## src/rtl/call_stack_if.sv

```systemverilog
// rtl/call_stack_if.sv - decode-stage request and status bundle for the call/return stack
interface call_stack_if #(
  parameter int DATA_W = 16,
  parameter int DEPTH  = 8,
  parameter int OPC_W  = 6
);
  localparam int CNT_W = $clog2(DEPTH + 1);

  logic              enable;
  logic [OPC_W-1:0]  opcode;
  logic [DATA_W-1:0] din;
  logic              clr_err;
  logic [DATA_W-1:0] dout;
  logic              dout_valid;
  logic [CNT_W-1:0]  count;
  logic              full;
  logic              empty;
  logic              overflow;
  logic              underflow;

  modport master (
    output enable, opcode, din, clr_err,
    input  dout, dout_valid, count, full, empty, overflow, underflow
  );

  modport slave (
    input  enable, opcode, din, clr_err,
    output dout, dout_valid, count, full, empty, overflow, underflow
  );
endinterface

```

## src/rtl/call_stack.sv

```systemverilog
// rtl/call_stack.sv - parametrised LIFO of return addresses with full/empty status and sticky error flags
module call_stack #(
  parameter int               DATA_W   = 16,
  parameter int               DEPTH    = 8,
  parameter int               OPC_W    = 6,
  parameter logic [OPC_W-1:0] OPC_PUSH = 6'b000101,
  parameter logic [OPC_W-1:0] OPC_POP  = 6'b000100,
  parameter int               OVF_MODE = 0
) (
  input logic        clk,
  input logic        rst,
  call_stack_if.slave bus
);
  localparam int AW = $clog2(DEPTH);
  localparam int CW = $clog2(DEPTH + 1);

  logic [DATA_W-1:0] mem_q [DEPTH];
  logic [AW-1:0]     top_q, top_d, top_m1;
  logic [CW-1:0]     count_q, count_d;
  logic [DATA_W-1:0] dout_q, dout_d;
  logic              dout_valid_q, dout_valid_d;
  logic              ovf_q, ovf_d;
  logic              unf_q, unf_d;
  logic              push, pop, full_w, empty_w, do_write, do_read;

  assign push    = bus.enable && (bus.opcode == OPC_PUSH);
  assign pop     = bus.enable && (bus.opcode == OPC_POP);
  assign full_w  = (count_q == CW'(DEPTH));
  assign empty_w = (count_q == '0);
  assign top_m1  = top_q - AW'(1);

  // In overwrite mode a push while full still writes: top wraps onto the oldest entry.
  assign do_write = push && (!full_w || (OVF_MODE == 1));
  assign do_read  = pop && !empty_w;

  always_comb begin
    top_d        = top_q;
    count_d      = count_q;
    dout_d       = dout_q;
    dout_valid_d = 1'b0;
    ovf_d        = (ovf_q && !bus.clr_err) || (push && full_w);
    unf_d        = (unf_q && !bus.clr_err) || (pop && empty_w);
    if (do_write) begin
      top_d = top_q + AW'(1);
      if (!full_w) count_d = count_q + CW'(1);
    end else if (do_read) begin
      top_d        = top_m1;
      count_d      = count_q - CW'(1);
      dout_d       = mem_q[top_m1];
      dout_valid_d = 1'b1;
    end
  end

  always_ff @(posedge clk or posedge rst) begin
    if (rst) begin
      top_q        <= '0;
      count_q      <= '0;
      dout_q       <= '0;
      dout_valid_q <= 1'b0;
      ovf_q        <= 1'b0;
      unf_q        <= 1'b0;
    end else begin
      top_q        <= top_d;
      count_q      <= count_d;
      dout_q       <= dout_d;
      dout_valid_q <= dout_valid_d;
      ovf_q        <= ovf_d;
      unf_q        <= unf_d;
    end
  end

  // Storage is deliberately left out of reset; entries are only read after being written.
  always_ff @(posedge clk) begin
    if (do_write) mem_q[top_q] <= bus.din;
  end

  assign bus.dout       = dout_q;
  assign bus.dout_valid = dout_valid_q;
  assign bus.count      = count_q;
  assign bus.full       = full_w;
  assign bus.empty      = empty_w;
  assign bus.overflow   = ovf_q;
  assign bus.underflow  = unf_q;
endmodule

```

## src/flat_wrapper.sv

```systemverilog
// flat-port wrapper written by rule: the top's interface ports become plain ports
module call_stack_flat 
#(
  parameter int               DATA_W   = 16,
  parameter int               DEPTH    = 8,
  parameter int               OPC_W    = 6,
  parameter logic [OPC_W-1:0] OPC_PUSH = 6'b000101,
  parameter logic [OPC_W-1:0] OPC_POP  = 6'b000100,
  parameter int               OVF_MODE = 0
)
  (clk, rst, bus_enable, bus_opcode, bus_din, bus_clr_err, bus_dout, bus_dout_valid, bus_count, bus_full, bus_empty, bus_overflow, bus_underflow);
  call_stack_if #(.DATA_W(DATA_W), .DEPTH(DEPTH), .OPC_W(OPC_W)) bus_i ();
  input logic clk;
  input logic rst;
  input wire logic [$bits(bus_i.enable)-1:0] bus_enable;
  input wire logic [$bits(bus_i.opcode)-1:0] bus_opcode;
  input wire logic [$bits(bus_i.din)-1:0] bus_din;
  input wire logic [$bits(bus_i.clr_err)-1:0] bus_clr_err;
  output wire logic [$bits(bus_i.dout)-1:0] bus_dout;
  output wire logic [$bits(bus_i.dout_valid)-1:0] bus_dout_valid;
  output wire logic [$bits(bus_i.count)-1:0] bus_count;
  output wire logic [$bits(bus_i.full)-1:0] bus_full;
  output wire logic [$bits(bus_i.empty)-1:0] bus_empty;
  output wire logic [$bits(bus_i.overflow)-1:0] bus_overflow;
  output wire logic [$bits(bus_i.underflow)-1:0] bus_underflow;
  assign bus_i.enable = bus_enable;
  assign bus_i.opcode = bus_opcode;
  assign bus_i.din = bus_din;
  assign bus_i.clr_err = bus_clr_err;
  assign bus_dout = bus_i.dout;
  assign bus_dout_valid = bus_i.dout_valid;
  assign bus_count = bus_i.count;
  assign bus_full = bus_i.full;
  assign bus_empty = bus_i.empty;
  assign bus_overflow = bus_i.overflow;
  assign bus_underflow = bus_i.underflow;
  call_stack #(.DATA_W(DATA_W), .DEPTH(DEPTH), .OPC_W(OPC_W), .OPC_PUSH(OPC_PUSH), .OPC_POP(OPC_POP), .OVF_MODE(OVF_MODE)) u_core (.clk(clk), .rst(rst), .bus(bus_i));
endmodule
```

## config.mk

```make
export PLATFORM = asap7
export DESIGN_NAME = call_stack_flat
export DESIGN_NICKNAME = d
export VERILOG_FILES = /design/src/rtl/call_stack_if.sv /design/src/rtl/call_stack.sv /design/src/flat_wrapper.sv
export SDC_FILE = /design/constraint.sdc
export NUM_CORES = 1
export LEC_CHECK = 0
export ABC_AREA = 0
export BUFFER_PORTS_ARGS = -buffer_cell BUFx3_ASAP7_75t_R
export CORE_UTILIZATION = 61
export CORNER = WC
export CTS_CLUSTER_DIAMETER = 15
export DETAILED_ROUTE_END_ITERATION = 12
export GPL_ROUTABILITY_DRIVEN = 0
export GPL_TIMING_DRIVEN = 0
export PLACE_DENSITY = 0.84
export SKIP_CTS_REPAIR_TIMING = 1
export SLEW_MARGIN = 5
export SYNTH_ARGS = -nofsm -noshare
export SYNTH_HDL_FRONTEND = slang
export SYNTH_SLANG_ARGS = --single-unit
```

## constraint.sdc

```tcl
# times in ps, capacitances in fF
create_clock -name clk -period 551 [get_ports clk]
set_clock_uncertainty 5 [all_clocks]
set_input_delay 27.55 -clock clk [delete_from_list [all_inputs] [get_ports clk]]
set_output_delay 27.55 -clock clk [all_outputs]
set_load 1 [all_outputs]
```

## asap7_excerpts/config.mk

```make
# Excerpt of asap7/config.mk
# A value set with ?= is a default, which the design's own settings replace.
export DONT_USE_CELLS          = *x1p*_ASAP7* *xp*_ASAP7*
export DONT_USE_CELLS          += SDF* ICG*
export MIN_ROUTING_LAYER       ?= M2
export MIN_CLK_ROUTING_LAYER   ?= M4
export MAX_ROUTING_LAYER       ?= M7
```

## asap7_excerpts/tech.lef

```lef
# Excerpt of asap7/lef/asap7_tech_1x_201209.lef
LAYER M2
  TYPE ROUTING ;
  DIRECTION HORIZONTAL ;
  WIDTH 0.018 ;
  PITCH 0.045 0.036 ;
END M2
LAYER M3
  TYPE ROUTING ;
  DIRECTION VERTICAL ;
  PITCH 0.036 ;
  WIDTH 0.018 ;
END M3
LAYER M4
  TYPE ROUTING ;
  DIRECTION HORIZONTAL ;
  PITCH 0.048 ;
  WIDTH 0.024 ;
END M4
LAYER M5
  TYPE ROUTING ;
  DIRECTION VERTICAL ;
  PITCH 0.048 ;
  WIDTH 0.024 ;
END M5
LAYER M6
  TYPE ROUTING ;
  DIRECTION HORIZONTAL ;
  PITCH 0.064 ;
  WIDTH 0.032 ;
END M6
LAYER M7
  TYPE ROUTING ;
  DIRECTION VERTICAL ;
  PITCH 0.064 ;
  WIDTH 0.032 ;
  TYPE ROUTING ;
  DIRECTION VERTICAL ;
END M7
# Excerpt of asap7/lef/asap7sc7p5t_28_R_1x_220121a.lef
SITE asap7sc7p5t
  CLASS CORE ;
  SIZE 0.054 BY 0.270 ;
END asap7sc7p5t
```

## asap7_excerpts/setRC.tcl

```tcl
# Excerpt of asap7/setRC.tcl
# Resistance in kohm and capacitance in fF, per um of wire. Final timing uses extracted values instead.
set_layer_rc -layer M2 -resistance 4.62311E-02 -capacitance 1.84542E-01
set_layer_rc -layer M3 -resistance 3.63251E-02 -capacitance 1.53955E-01
set_layer_rc -layer M4 -resistance 2.03083E-02 -capacitance 1.89434E-01
set_layer_rc -layer M5 -resistance 1.93005E-02 -capacitance 1.71593E-01
set_layer_rc -layer M6 -resistance 1.18619E-02 -capacitance 1.76146E-01
set_layer_rc -layer M7 -resistance 1.25311E-02 -capacitance 1.47030E-01
set_wire_rc -signal -resistance 3.23151E-02 -capacitance 1.73323E-01
set_wire_rc -clock -resistance 5.13971E-02 -capacitance 1.44549E-01
```

## asap7_excerpts/cells.lib

```liberty
/* Parts of the Liberty data used for synthesis and timing (excerpt, values as in the source). It
   holds, for a selection of cell families, the type with the most total area after synthesis of the
   first run. Some cells of the worst setup path after layout of the first run are included. Delay
   tables are given for some arcs of that path, cut to the rows and columns near its slews and
   loads. Of an arc's conditions, only those that set its delay on the path are kept. The other
   tables are samples, cut to their first index points. Units and nominal conditions, the same in
   each file, are given once. Other cells, attributes and tables are omitted. */
/* asap7/lib/NLDM/asap7sc7p5t_AO_RVT_SS_nldm_211120.lib.gz */
library (asap7sc7p5t_AO_RVT_SS_nldm_211120) {
  delay_model : table_lookup;
  capacitive_load_unit (1,ff);
  leakage_power_unit : "1pW";
  time_unit : "1ps";
  voltage_unit : "1V";
  nom_temperature : 100;
  nom_voltage : 0.63;
  operating_conditions (PVT_0P63V_100C) {
    process : 1;
    temperature : 100;
    voltage : 0.63;
  }
  cell (AO21x1_ASAP7_75t_R) {
    area : 0.08748;
    leakage_power () {
      value : 1595.57;
    }
    pin (Y) {
      direction : output;
      function : "(A1 * A2) + (B)";
    }
    pin (A1) {
      direction : input;
      capacitance : 0.514506;
      rise_capacitance : 0.514506;
      fall_capacitance : 0.50706;
    }
    pin (A2) {
      direction : input;
      capacitance : 0.528252;
      rise_capacitance : 0.528014;
      fall_capacitance : 0.528252;
    }
    pin (B) {
      direction : input;
      capacitance : 0.529141;
      rise_capacitance : 0.525341;
      fall_capacitance : 0.529141;
    }
  }
}
/* asap7/lib/NLDM/asap7sc7p5t_INVBUF_RVT_SS_nldm_220122.lib.gz */
library (asap7sc7p5t_INVBUF_RVT_SS_nldm_211120) {
  lu_table_template (delay_template_7x7_x1) {
    variable_1 : input_net_transition;
    variable_2 : total_output_net_capacitance;
  }
  cell (BUFx2_ASAP7_75t_R) {
    area : 0.0729;
    leakage_power () {
      value : 1885.9;
    }
    pin (Y) {
      direction : output;
      function : "A";
      timing () {
        related_pin : "A";
        timing_sense : positive_unate;
        timing_type : combinational;
        cell_rise (delay_template_7x7_x1) {
          index_1 ("10, 20");
          index_2 ("1.44, 2.88");
          values ( \
            "26.3042, 31.6256", \
            "29.897, 35.1704" \
          );
        }
      }
    }
    pin (A) {
      direction : input;
      capacitance : 0.5065;
      rise_capacitance : 0.5065;
      fall_capacitance : 0.506375;
    }
  }
  cell (INVx1_ASAP7_75t_R) {
    area : 0.04374;
    pin (Y) {
      direction : output;
      function : "!A";
      timing () {
        related_pin : "A";
        timing_sense : negative_unate;
        timing_type : combinational;
        cell_fall (delay_template_7x7_x1) {
          index_1 ("40, 80, 160, 320");
          index_2 ("0.72, 1.44, 2.88");
          values ( \
            "17.9629, 23.5335, 31.9242", \
            "24.2246, 32.2549, 44.0278", \
            "32.7812, 43.8698, 60.0924", \
            "43.8774, 59.4999, 82.2933" \
          );
        }
      }
    }
    pin (A) {
      direction : input;
      capacitance : 0.578766;
      rise_capacitance : 0.578766;
      fall_capacitance : 0.578112;
    }
  }
}
/* asap7/lib/NLDM/asap7sc7p5t_OA_RVT_SS_nldm_211120.lib.gz */
library (asap7sc7p5t_OA_RVT_SS_nldm_211120) {
  lu_table_template (delay_template_7x7_x1) {
    variable_1 : input_net_transition;
    variable_2 : total_output_net_capacitance;
  }
  power_lut_template (power_template_7x7_x1) {
    variable_1 : input_transition_time;
    variable_2 : total_output_net_capacitance;
  }
  cell (OA21x2_ASAP7_75t_R) {
    area : 0.10206;
    leakage_power () {
      value : 2495.68;
    }
    pin (Y) {
      direction : output;
      function : "(A1 * B) + (A2 * B)";
      timing () {
        related_pin : "B";
        timing_sense : positive_unate;
        timing_type : combinational;
        when : "(A1 * !A2)";
        cell_rise (delay_template_7x7_x1) {
          index_1 ("10, 20, 40, 80");
          index_2 ("1.44, 2.88, 5.76");
          values ( \
            "32.7354, 38.5181, 48.6489", \
            "35.238, 41.0318, 51.1656", \
            "40.1875, 45.9779, 56.11", \
            "48.4416, 54.4008, 64.7197" \
          );
        }
      }
      internal_power () {
        related_pin : "B";
        when : "(!A1 * A2)";
        rise_power (power_template_7x7_x1) {
          index_1 ("5, 10, 20");
          index_2 ("1.44, 2.88");
          values ( \
            "0.137654, 0.143701", \
            "0.135728, 0.141562", \
            "0.132475, 0.137758" \
          );
        }
      }
    }
    pin (A1) {
      direction : input;
      capacitance : 0.513005;
      rise_capacitance : 0.508331;
      fall_capacitance : 0.513005;
    }
    pin (A2) {
      direction : input;
      capacitance : 0.542924;
      rise_capacitance : 0.542924;
      fall_capacitance : 0.542145;
    }
    pin (B) {
      direction : input;
      capacitance : 0.531608;
      rise_capacitance : 0.531608;
      fall_capacitance : 0.525547;
    }
  }
}
/* asap7/lib/NLDM/asap7sc7p5t_SEQ_RVT_SS_nldm_220123.lib */
library (asap7sc7p5t_SEQ_RVT_SS_nldm_220123) {
  power_lut_template (passive_power_template_7x1) {
    variable_1 : input_transition_time;
  }
  cell (DFFHQNx1_ASAP7_75t_R) {
    area : 0.2916;
    leakage_power () {
      value : 3148.24;
    }
    pin (QN) {
      direction : output;
      function : "IQN";
    }
    pin (CLK) {
      direction : input;
      capacitance : 0.446638;
      rise_capacitance : 0.446567;
      fall_capacitance : 0.446638;
      internal_power () {
        when : "(!D * !QN)";
        fall_power (passive_power_template_7x1) {
          index_1 ("5, 10, 20");
          values ( \
            "0.451302, 0.449199, 0.445102" \
          );
        }
      }
    }
    pin (D) {
      direction : input;
      capacitance : 0.524726;
      rise_capacitance : 0.524726;
      fall_capacitance : 0.518657;
    }
    ff (IQN,IQNN) {
      clocked_on : "CLK";
      next_state : "!D";
    }
  }
}
/* asap7/lib/NLDM/asap7sc7p5t_SIMPLE_RVT_SS_nldm_211120.lib.gz */
library (asap7sc7p5t_SIMPLE_RVT_SS_nldm_211120) {
  lu_table_template (delay_template_7x7_x1) {
    variable_1 : input_net_transition;
    variable_2 : total_output_net_capacitance;
  }
  cell (NAND2x1_ASAP7_75t_R) {
    area : 0.08748;
    leakage_power () {
      value : 1019.9;
    }
    pin (Y) {
      direction : output;
      function : "(!A) + (!B)";
    }
    pin (A) {
      direction : input;
      capacitance : 0.924899;
      rise_capacitance : 0.924899;
      fall_capacitance : 0.89242;
    }
    pin (B) {
      direction : input;
      capacitance : 0.924444;
      rise_capacitance : 0.924352;
      fall_capacitance : 0.924444;
    }
  }
  cell (OR5x1_ASAP7_75t_R) {
    area : 0.11664;
    pin (Y) {
      direction : output;
      function : "(A) + (B) + (C) + (D) + (E)";
      timing () {
        related_pin : "D";
        timing_sense : positive_unate;
        timing_type : combinational;
        cell_fall (delay_template_7x7_x1) {
          index_1 ("20, 40");
          index_2 ("0.72, 1.44");
          values ( \
            "72.6214, 79.7066", \
            "75.9131, 82.9926" \
          );
        }
      }
    }
    pin (A) {
      direction : input;
      capacitance : 0.483058;
      rise_capacitance : 0.483058;
      fall_capacitance : 0.480976;
    }
    pin (B) {
      direction : input;
      capacitance : 0.434739;
      rise_capacitance : 0.428503;
      fall_capacitance : 0.434739;
    }
    pin (C) {
      direction : input;
      capacitance : 0.433194;
      rise_capacitance : 0.425076;
      fall_capacitance : 0.433194;
    }
    pin (D) {
      direction : input;
      capacitance : 0.434474;
      rise_capacitance : 0.424912;
      fall_capacitance : 0.434474;
    }
    pin (E) {
      direction : input;
      capacitance : 0.47167;
      rise_capacitance : 0.461119;
      fall_capacitance : 0.47167;
    }
  }
}
```

## Use of the excerpt's cells after synthesis of the first run

Instances and area:

| library cell | number | area of all instances (µm²) |
|---|---|---|
| DFFHQNx1 | 128 | 37.325 |
| OA21x2 | 151 | 15.411 |
| NAND2x1 | 141 | 12.335 |
| AO21x1 | 41 | 3.587 |
| BUFx2 | 41 | 2.989 |
| INVx1 | 43 | 1.881 |
| OR5x1 | 8 | 0.933 |
| types not in the excerpt (27) | 186 | 27.629 |
| all cells | 739 | 102.089 |

## Cell delays on the worst setup path of the routed design of the first run

Extracted parasitics: loads include the wires, and delays are computed at the effective capacitance, not at the whole load.

| launch | value |
|---|---|
| path kind | reg-to-reg |
| launch clock arrival | 126.2 ps |

Arcs:

| library cell | timing arc | edge in and out | wire delay to the input (ps) | input slew (ps) | load (fF) | cell delay (ps) | output arrival (ps) |
|---|---|---|---|---|---|---|---|
| DFFASRHQNx1 | CLK -> QN | rise -> rise | 0.0 | 23.6 | 5.13 | 120.9 | 247.1 |
| INVx1 | A -> Y | rise -> fall | 0.7 | 95.7 | 2.01 | 39.5 | 287.4 |
| AND4x1 | A -> Y | fall -> fall | 0.1 | 43.7 | 3.14 | 45.3 | 332.8 |
| BUFx3 | A -> Y | fall -> fall | 0.4 | 38.1 | 7.15 | 47.4 | 380.6 |
| OR5x1 | D -> Y | fall -> fall | 1.2 | 32.7 | 0.53 | 72.8 | 454.5 |
| BUFx2 | A -> Y | fall -> fall | 0.0 | 24.0 | 4.02 | 42.0 | 496.6 |
| BUFx3 | A -> Y | fall -> fall | 0.3 | 28.3 | 12.88 | 53.4 | 550.3 |
| NAND2x1 | B -> Y | fall -> rise | 1.3 | 52.6 | 0.69 | 25.3 | 576.8 |
| OA21x2 | B -> Y | rise -> rise | 0.1 | 27.1 | 0.79 | 34.4 | 611.3 |
| BUFx2 | A -> Y | rise -> rise | 0.1 | 16.1 | 0.67 | 25.6 | 637.0 |

| at the end point | value |
|---|---|
| data arrival time | 637.0 ps |
| required time | 651.4 ps |
| path slack | 14.4 ps |

==> results.py, run 1 <==
metrics = {
    "run_status": {
        "status": "completed",
    },
    "power": {
        "leakage_nw": 1620,
        "power.density_mw_per_mm2": 6590,
        "p_total_w": 0.000791,
        "max-vdd-ir-drop_mv": 2.44,
    },
    "grt": {
        "grt_pass1_vias": 6766,
        "use_m3_pct": 25.5,
        "grt_max_degree": 20,
        "grt_pass1_wl_mm": 3.49,
        "gr-total-overflow": 0,
        "use_m4_pct": 3.40,
        "top_usage_layer": "M2",
        "groute.usage.overall_pct": 12.4,
        "m2_usage_pct": 28.6,
    },
    "flow_run": {
        "cap_violations": 0,
    },
    "logic_synthesis": {
        "ys_types": 34,
        "yosys-top-cells-area": "DFFHQNx1 37%, OA21x2 15%, NAND2x1 12%",
        "yosysSeqAreaShare_pct": 46.2,
        "syn_area_per_cell_um2": 0.138,
        "synth_area_um2": 102,
        "yosysTopAreaCell": "DFFHQNx1",
        "synth_top_area_share_pct": 36.6,
        "ys_top_cells_by_count": "151 x OA21x2, 141 x NAND2x1, 128 x DFFHQNx1, 43 x INVx1",
        "netlist_instances": 739,
        "synth.most_common_cell": "OA21x2",
        "yosysWarningCount": 1,
        "ys_seq_elements": 154,
        "synth_ff_type": "DFFHQNx1",
        "async_flop_share_pct": 16.9,
    },
    "drt": {
        "drtIter0Drc": 153,
        "viasPerCell": 7.48,
        "m4WireLength_um": 324,
        "first_pass_iters": 4,
        "vias": 7467,
        "routed_wl_mm": 2.29,
        "post_drt_wl_per_cell_um": 2.29,
        "drc": 0,
        "antenna_left": 0,
        "routed-wl-m3_mm": 1.15,
        "m2Wirelength_um": 780,
    },
    "floorplan": {
        "initial_core_util_pct": 62.3,
        "rows": 47,
        "ios": 51,
        "die_w_um": 14.9,
        "core_um2": 164,
        "die-area_um2": 223,
        "die_h_um": 14.9,
    },
    "finish": {
        "area_growth_syn_to_layout_pct": 17.7,
        "num_antenna_cells": 0,
        "drive_gt1_share_pct": 46.7,
        "utilization_pct": 73.4,
        "fin_nets": 917,
    },
    "critical_path": {
        "crit_required_ps": 651,
        "cp-start-kind": "register",
        "crit_path_max_incr_delay_ps": 121,
        "critPathKind": "register to register",
        "path_cells": "INVx1 -> AND4x1 -> BUFx3 -> OR5x1 -> BUFx2 -> BUFx3 -> NAND2x1 -> OA21x2 -> BUFx2",
        "cp-end-kind": "register",
        "cp_slowest_cell": "DFFASRHQNx1",
        "cp_max_fo": 10,
        "critPathTopFamily": "buffers and inverters",
        "worstPathArrival_ps": 637,
        "crit_buf_inv": 5,
    },
    "sta": {
        "finalSetupViolCount": 0,
        "hold_viol_final": 0,
        "slew_viol_final": 0,
        "hold_slack_ps": 3.49,
        "timing.final.crit_period_ps": 537,
        "fin_crit_sh_pct": 97.4,
        "setup-tns-final_ps": 0,
        "worst_pin_slew_ps": 135,
        "worst_slack_ps": 14.4,
        "rsz0062_at_grt": "no",
        "fmax_ghz": 1.86,
        "slew-limit-headroom_pct": 57.8,
    },
    "place": {
        "dp.final_hpwl_mm": 1.62,
        "io_buffers": 49,
        "dp_slack_ps": 39.9,
    },
    "clock_network": {
        "clk_pin_slew_worst_paths_ps": 24,
        "cts.sinks": 154,
        "cts_tree": "done",
        "cts.htree.levels": 4,
        "cts-root-buf": "BUFx4",
        "cts_buffer_depth": 2,
        "clk_latency_ps": 127,
        "cts_inserted_buffers": 17,
    },
    "min_path": {
        "hp-class": "input port to register",
    },
}
==> registers in the layout (all words and copies together), names as in the netlist <==
signal                 cells
u_core.bus.dout_valid      1
u_core.bus.dout           16
u_core.top_q               3
u_core.bus.overflow        1
u_core.bus.count           4
u_core.bus.underflow       1
u_core.mem_q             128
==> metal layers <==
layer / part of all wire [%] / vias up
M1: - / 2812
M2: 34 / 4031
M3: 50 / 578
M4: 14 / 46
M5: 1.6 / 0
M6: 0 / 0
M7: 0 / -
==> path summary, 6_finish.rpt <==
| kind | start | to | slack [ps] | cells after the start |
|---|---|---|---|---|
| max | u_core.bus.count[3] | u_core.mem_q[4][8] | 14 | 9 |
| min | bus_din[13] | u_core.mem_q[4][13] | 3 | 4 |
| max reg2reg | u_core.bus.count[3] | u_core.mem_q[4][8] | 14 | 9 |
| min reg2reg | u_core.bus.dout[0] | u_core.bus.dout[0] | 78 | 1 |
| max in group asynchronous | rst | u_core.bus.dout[3] | 459 | 7 |
| min in group asynchronous | rst | u_core.bus.dout[1] | 30 | 7 |
==> stage by stage <==
stage | cells | cell area, um^2
6_report | 998 | 120
5_1_grt | 998 | 120
4_1_cts | 940 | 116
3_5_place_dp | 908 | 110
3_3_place_gp | 907 | 110
2_1_floorplan | 764 | 103
==> worst register-to-register path, delay by kind of cell, from the launching register on <==
family	cells	stage delay, ps
DFF	1	121
buffers and inverters	5	209
AOI/OAI and AO/OA	1	34
and+or+nand+nor	3	146
==> layout by cell type, fill, tap and decap left out, types with 2 or more instances in the layout <==
cell / count
XNOR2x2: 5
OAI21x1: 2
AND4x1: 7
DFFHQNx1: 128
NAND2x1: 141
AO22x1: 2
INVx1: 42
OR2x2: 3
OR3x1: 23
BUFx6f: 2
INVx3: 3
BUFx3: 66
NOR2x1: 4
INVx4: 3
OAI22x1: 10
OR4x1: 5
AO21x1: 41
AO32x1: 3
OA22x2: 2
BUFx2: 100
AND2x2: 27
INVx2: 2
AO221x1: 5
BUFx10: 22
AOI211x1: 4
OA211x2: 18
DFFASRHQNx1: 26
OR5x1: 8
AND3x1: 3
TIEHIx1: 26
OA21x2: 151
OA222x2: 11
==> final cells by class <==
cell class / instances / area, um^2
Clock buffer: 25 / 4.84
Sequential cell: 154 / 47.2
Tap cell: 94 / 2.74
Tie cell: 26 / 1.14
Clock inverter: 7 / 0.583
Buffer: 62 / 5.00
Inverter: 44 / 1.95
Multi-Input combinational cell: 478 / 47.9
Fill cell: 793 / 43.6
Timing Repair Buffer: 108 / 8.78
==> cells by family (layout without fill, tap and decap cells) <==
kind of cell    count (synthesis)  in the layout  synth area share, %
other cells                     1             26               0.0428
compound gates                250            250                 26.6
simple gates                  223            223                 19.6
flops                         154            154                 46.2
buf+inv                       106            246                 6.80
xor+xnor                        5              5                0.785
==> power by group <==
part / leakage [nW] / switching, W / internal [W] / total [W]
registers: 491 / 0.0000121 / 0.000287 / 0.000299
clock network: 108 / 0.0000993 / 0.000146 / 0.000246
logic: 1020 / 0.000129 / 0.000116 / 0.000246
total: 1620 / 0.000240 / 0.000549 / 0.000791
Note: power is estimated with default switching activity, not from simulation.
==> run 2, diff against run 1 <==
- clock period: 551 -> 570 ps (I/O delays scaled with it)
==> run 2 against run 1 <==
Global-route usage unchanged; routed wire length unchanged; critical path depth unchanged; sequential power decreased by 3%; setup slack improved by 14 ps; die area unchanged; maximum frequency decreased by 0.88%; count of clock-buffer cells in the layout unchanged; worst hold slack improved by 0.16 ps; final area decreased by 0.18%; combinational power decreased by 3%; sequential cell count unchanged; critical endpoint is now u_core.mem_q[5][10]; largest power group unchanged.
==> results.py, run 2 (same netlist as run 1, synthesis figures left out) <==
metrics = {
    "run_status": {
        "status": "completed",
    },
    "sta": {
        "rsz0062_at_grt": "no",
        "slew_viol_final": 0,
        "timing.final.crit_period_ps": 541,
        "worst_pin_slew_ps": 137,
        "finalSetupViolCount": 0,
        "slew-limit-headroom_pct": 57.2,
        "fin_crit_sh_pct": 95.0,
        "worst_slack_ps": 28.6,
        "setup-tns-final_ps": 0,
        "hold_viol_final": 0,
        "fmax_ghz": 1.85,
    },
    "clock_network": {
        "cts_inserted_buffers": 17,
        "cts.sinks": 154,
        "cts_buffer_depth": 2,
        "clk_latency_ps": 127,
        "cts.htree.levels": 4,
        "clk_pin_slew_worst_paths_ps": 24,
        "cts-root-buf": "BUFx4",
        "cts_tree": "done",
    },
    "finish": {
        "drive_gt1_share_pct": 46.5,
        "final_common_cell": "OA21x2",
        "final_cell_mix": "151 x OA21x2, 141 x NAND2x1, 128 x DFFHQNx1",
        "area_growth_syn_to_layout_pct": 17.5,
        "num_antenna_cells": 0,
        "fin_nets": 914,
        "top_register": "u_core.mem_q",
        "largest_register_ffs": 128,
        "n_fill_cell": 791,
    },
    "grt": {
        "grt_pass1_wl_mm": 3.49,
        "grt_max_degree": 20,
        "use_m3_pct": 25.5,
        "gr-total-overflow": 0,
        "use_m4_pct": 3.40,
        "top_usage_layer": "M2",
        "grt_pass1_vias": 6766,
        "groute.usage.overall_pct": 12.4,
        "m2_usage_pct": 28.6,
    },
    "floorplan": {
        "ios": 51,
        "rows": 47,
        "die_h_um": 14.9,
        "initial_core_util_pct": 62.3,
        "die_w_um": 14.9,
        "core_um2": 164,
        "die-area_um2": 223,
    },
    "critical_path": {
        "reg2reg_slack_ps": 29,
        "cp_max_fo": 10,
        "critPathKind": "register to register",
        "cp-end-kind": "register",
        "ff2ff_path_depth": 9,
        "cp-start-kind": "register",
        "worstPathArrival_ps": 641,
        "crit_required_ps": 670,
    },
    "min_path": {
        "hp-class": "input port to register",
        "min_path_cells": 4,
    },
    "drt": {
        "antenna_left": 0,
        "drtIter0Drc": 161,
        "m2Wirelength_um": 778,
        "routed-wl-m3_mm": 1.14,
        "routed_wl_mm": 2.29,
        "drc": 0,
        "viasPerCell": 7.46,
        "post_drt_wl_per_cell_um": 2.30,
        "first_pass_iters": 4,
        "vias": 7427,
        "m4WireLength_um": 327,
    },
    "power": {
        "leakage_nw": 1620,
        "max-vdd-ir-drop_mv": 2.35,
        "power.density_mw_per_mm2": 6380,
    },
    "place": {
        "io_buffers": 49,
        "dp.final_hpwl_mm": 1.62,
        "dp_slack_ps": 58.9,
    },
    "flow_run": {
        "cap_violations": 0,
    },
}
## run 2: critical path, stage by stage (launching register included)
cell and delay, ps:
DFFASRHQNx1 121, INVx1 40, AND4x1 46, BUFx3 48, OR5x1 74, BUFx2 43
BUFx3 54, NAND2x1 26, OA21x2 34, BUFx2 25
## run 2: area by class of cell
| class | instances | area [um^2] | share of cell area [%] |
|---|---|---|---|
| inverters | 44 | 1.95 | 1.63 |
| well taps | 94 | 2.74 | 2.29 |
| clock buffers | 25 | 4.84 | 4.04 |
| clock inverters | 7 | 0.583 | 0.486 |
| plain buffers | 62 | 5.00 | 4.17 |
| flip-flops and latches | 154 | 47.2 | 39.3 |
| repair buffers | 105 | 8.56 | 7.14 |
| multi-input cells | 478 | 47.9 | 40.0 |
| tie cells | 26 | 1.14 | 0.948 |
## run 2: worst paths after layout
| check | from | to |
|---|---|---|
| min in group asynchronous | rst | u_core.bus.dout[1] |
| max in group asynchronous | rst | u_core.bus.dout[3] |
| worst max register to register | u_core.bus.count[3] | u_core.mem_q[5][10] |
| worst max-delay path | u_core.bus.count[3] | u_core.mem_q[5][10] |
| worst min register to register | u_core.bus.dout[0] | u_core.bus.dout[0] |
| worst min-delay path | bus_din[15] | u_core.mem_q[5][15] |
## run 2: metrics by stage
stage | total power (W) | hold slack, ps | instance area (um^2) | std cells | utilization [%]
2_1_floorplan | 0.000473 | 40.6 | 103 | 764 | -
3_3_place_gp | 0.000523 | 76.5 | 110 | 907 | 67.3
3_5_place_dp | 0.000527 | 41.5 | 110 | 908 | 67.5
4_1_cts | 0.000757 | -93.4 | 116 | 940 | 70.8
5_1_grt | 0.000782 | -0.206 | 120 | 995 | 73.2
6_report | 0.000765 | 3.66 | 120 | 995 | 73.2
## run 2: power breakdown
| group | leakage, nW | switching [W] | internal, W |
|---|---|---|---|
| Sequential | 491 | 0.0000116 | 0.000277 |
| Clock | 108 | 0.0000959 | 0.000141 |
| Combinational | 1020 | 0.000125 | 0.000112 |
| Total | 1620 | 0.000232 | 0.000531 |
## run 2: metal layers
metal | share of wire, % | vias to the layer above
M1 | - | 2806
M2 | 34 | 4028
M3 | 50 | 546
M4 | 14 | 47
M5 | 1.7 | 0
M6 | 0 | 0
M7 | 0 | -
==> run 3, diff against run 2 <==
- GPL_TIMING_DRIVEN: 0 -> not set
==> run 3 against run 2 <==
Non-clock buffer count down 24; setup slack improved by 7.1 ps; via count decreased by 1.8%; largest cell class unchanged; highest routed layer unchanged; combinational power decreased by 8%; largest power group unchanged; sequential power increased by 3%; maximum frequency grew 1.3%; final cell count decreased by 2.4%; utilization is 1.3 points lower; clock power about the same; die area unchanged.
==> results.py, run 3 (same netlist as run 1, synthesis figures left out) <==
metrics = {
    "run_status": {
        "status": "completed",
    },
    "finish": {
        "final_cell_mix": "151 x OA21x2, 141 x NAND2x1, 128 x DFFHQNx1",
        "utilization_pct": 71.9,
        "drive_gt1_share_pct": 45.2,
        "num_antenna_cells": 0,
        "fin_nets": 890,
        "final_common_cell": "OA21x2",
        "largest_register_ffs": 128,
        "area_growth_syn_to_layout_pct": 15.4,
        "top_register": "u_core.mem_q",
        "layout.cells.non_filler": 971,
        "stdcell_area_um2": 118,
    },
    "power": {
        "power.switching_w": 0.000226,
        "p_seq_share_pct": 39.3,
        "leakage_nw": 1560,
        "p_comb_share_pct": 29.2,
        "power.density_mw_per_mm2": 6400,
        "max-vdd-ir-drop_mv": 2.63,
        "p_int_w": 0.000526,
        "p_clk_share_pct": 31.5,
        "p_sw_share_pct": 30.0,
    },
    "clock_network": {
        "cts_tree": "done",
        "clk_latency_ps": 125,
        "cts.htree.levels": 4,
        "cts_inserted_buffers": 17,
        "cts.sinks": 154,
        "cts_buffer_depth": 2,
        "clk_pin_slew_worst_paths_ps": 23,
        "cts-root-buf": "BUFx4",
    },
    "critical_path": {
        "cp_max_fo": 26,
        "worstReg2RegStart": "u_core.bus.count[3]",
        "cp-start-kind": "register",
        "worstPathArrival_ps": 633,
        "regToRegEndpoint": "u_core.mem_q[3][0]",
        "crit_path_max_incr_delay_ps": 121,
        "crit_start": "u_core.bus.count[3]",
        "cp-end-kind": "register",
        "ff2ff_path_depth": 6,
        "critPathKind": "register to register",
        "path_cells": "INVx1 -> AND4x1 -> OR5x1 -> BUFx3 -> OA21x2 -> BUFx2",
        "crit_required_ps": 669,
        "reg2reg_slack_ps": 36,
        "cp_slowest_cell": "DFFASRHQNx1",
    },
    "sta": {
        "setup-tns-final_ps": 0,
        "worst_pin_slew_ps": 177,
        "slew-limit-headroom_pct": 44.5,
        "hold_slack_ps": 6.31,
        "slew_viol_final": 0,
        "finalSetupViolCount": 0,
        "timing.final.crit_period_ps": 534,
        "rsz0062_at_grt": "no",
        "hold_viol_final": 0,
        "fmax_ghz": 1.87,
        "fin_crit_sh_pct": 93.7,
    },
    "floorplan": {
        "rows": 47,
        "core_um2": 164,
        "initial_core_util_pct": 62.3,
        "die_w_um": 14.9,
        "die_h_um": 14.9,
        "die-area_um2": 223,
        "ios": 51,
    },
    "grt": {
        "grt_max_degree": 33,
        "groute.usage.overall_pct": 11.0,
        "grt_pass1_wl_mm": 3.17,
        "grt_pass1_vias": 6332,
        "gr-total-overflow": 0,
    },
    "place": {
        "dp.final_hpwl_mm": 1.30,
        "post_dp_cell_area_um2": 107,
        "io_buffers": 50,
        "dp_cells": 869,
    },
    "min_path": {
        "min_path_cells": 4,
        "hold_end": "u_core.mem_q[1][5]",
        "holdCritStartpoint": "bus_din[5]",
        "hp-class": "input port to register",
    },
    "drt": {
        "routed_wl_mm": 2.06,
        "viasPerCell": 7.51,
        "vias": 7291,
        "antenna_left": 0,
        "post_drt_wl_per_cell_um": 2.12,
        "drc": 0,
        "first_pass_iters": 3,
        "drtIter0Drc": 139,
    },
    "flow_run": {
        "cap_violations": 0,
    },
}
==> run 3: changes by cell type in the layout (fill, tap and decap cells not counted) <==
cell,delta
BUFx10,-3
BUFx12f,-1
BUFx2,-14
BUFx24,+1
BUFx3,-9
BUFx4f,+3
BUFx5,+2
BUFx6f,-2
BUFx8,-1
INVx1,-1
INVx2,+1
INVx3,+2
INVx4,-3
INVx5,+1
==> run 3: power groups by stage <==
| stage | registers, W | clock network [W] | logic (W) |
|---|---|---|---|
| finish | 0.000297 | 0.000237 | 0.000220 |
| CTS | 0.000296 | 0.000238 | 0.000212 |
| global placement | 0.000303 | 0 | 0.000210 |
| global route | 0.000298 | 0.000247 | 0.000230 |
| detailed placement | 0.000304 | 0 | 0.000211 |
| floorplan | 0.000296 | 0 | 0.000178 |
==> run 3: layer usage <==
metal	up-vias	global-route usage, %	wire (um)
M1	2758	-	-
M2	3988	25.4	741
M3	491	21.9	1020
M4	54	3.83	252
M5	0	2.79	45
M6	0	0	0
M7	-	0	0
==> run 3: final cells by class <==
type / count / area (um^2)
multi-input cells: 478 / 47.9
clock inverters: 7 / 0.569
flip-flops and latches: 154 / 47.2
fillers: 729 / 46.0
tie cells: 26 / 1.14
inverters: 44 / 1.97
clock buffers: 25 / 4.88
repair buffers: 143 / 11.4
well taps: 94 / 2.74
==> run 3: through the flow <==
| stage | setup WS [ps] | total power [W] |
|---|---|---|
| 6_report | 35.7 | 0.000754 |
| 5_1_grt | 20.9 | 0.000775 |
| 4_1_cts | 71.9 | 0.000747 |
| 3_5_place_dp | 71.2 | 0.000515 |
| 3_3_place_gp | 81.3 | 0.000513 |
| 2_1_floorplan | 103 | 0.000473 |
==> run 3: how the worst max path moves through the flow <==
stage	slack [ps]	end	depth (start not counted)
after global placement	81	u_core.bus.dout_valid	6
final	36	u_core.mem_q[3][0]	6
after floorplan	103	u_core.mem_q[4][10]	8
after detailed placement	71	u_core.bus.dout[9]	7
after global routing	21	u_core.mem_q[3][0]	6
after CTS	72	u_core.mem_q[3][12]	5
==> run 3: worst max-delay path: cells and delay by family (launching register included) <==
kind	cells	cell delay (ps)
DFF	1	121
buffers and inverters	3	148
AOI/OAI and AO/OA	1	58
and+or+nand+nor	2	170
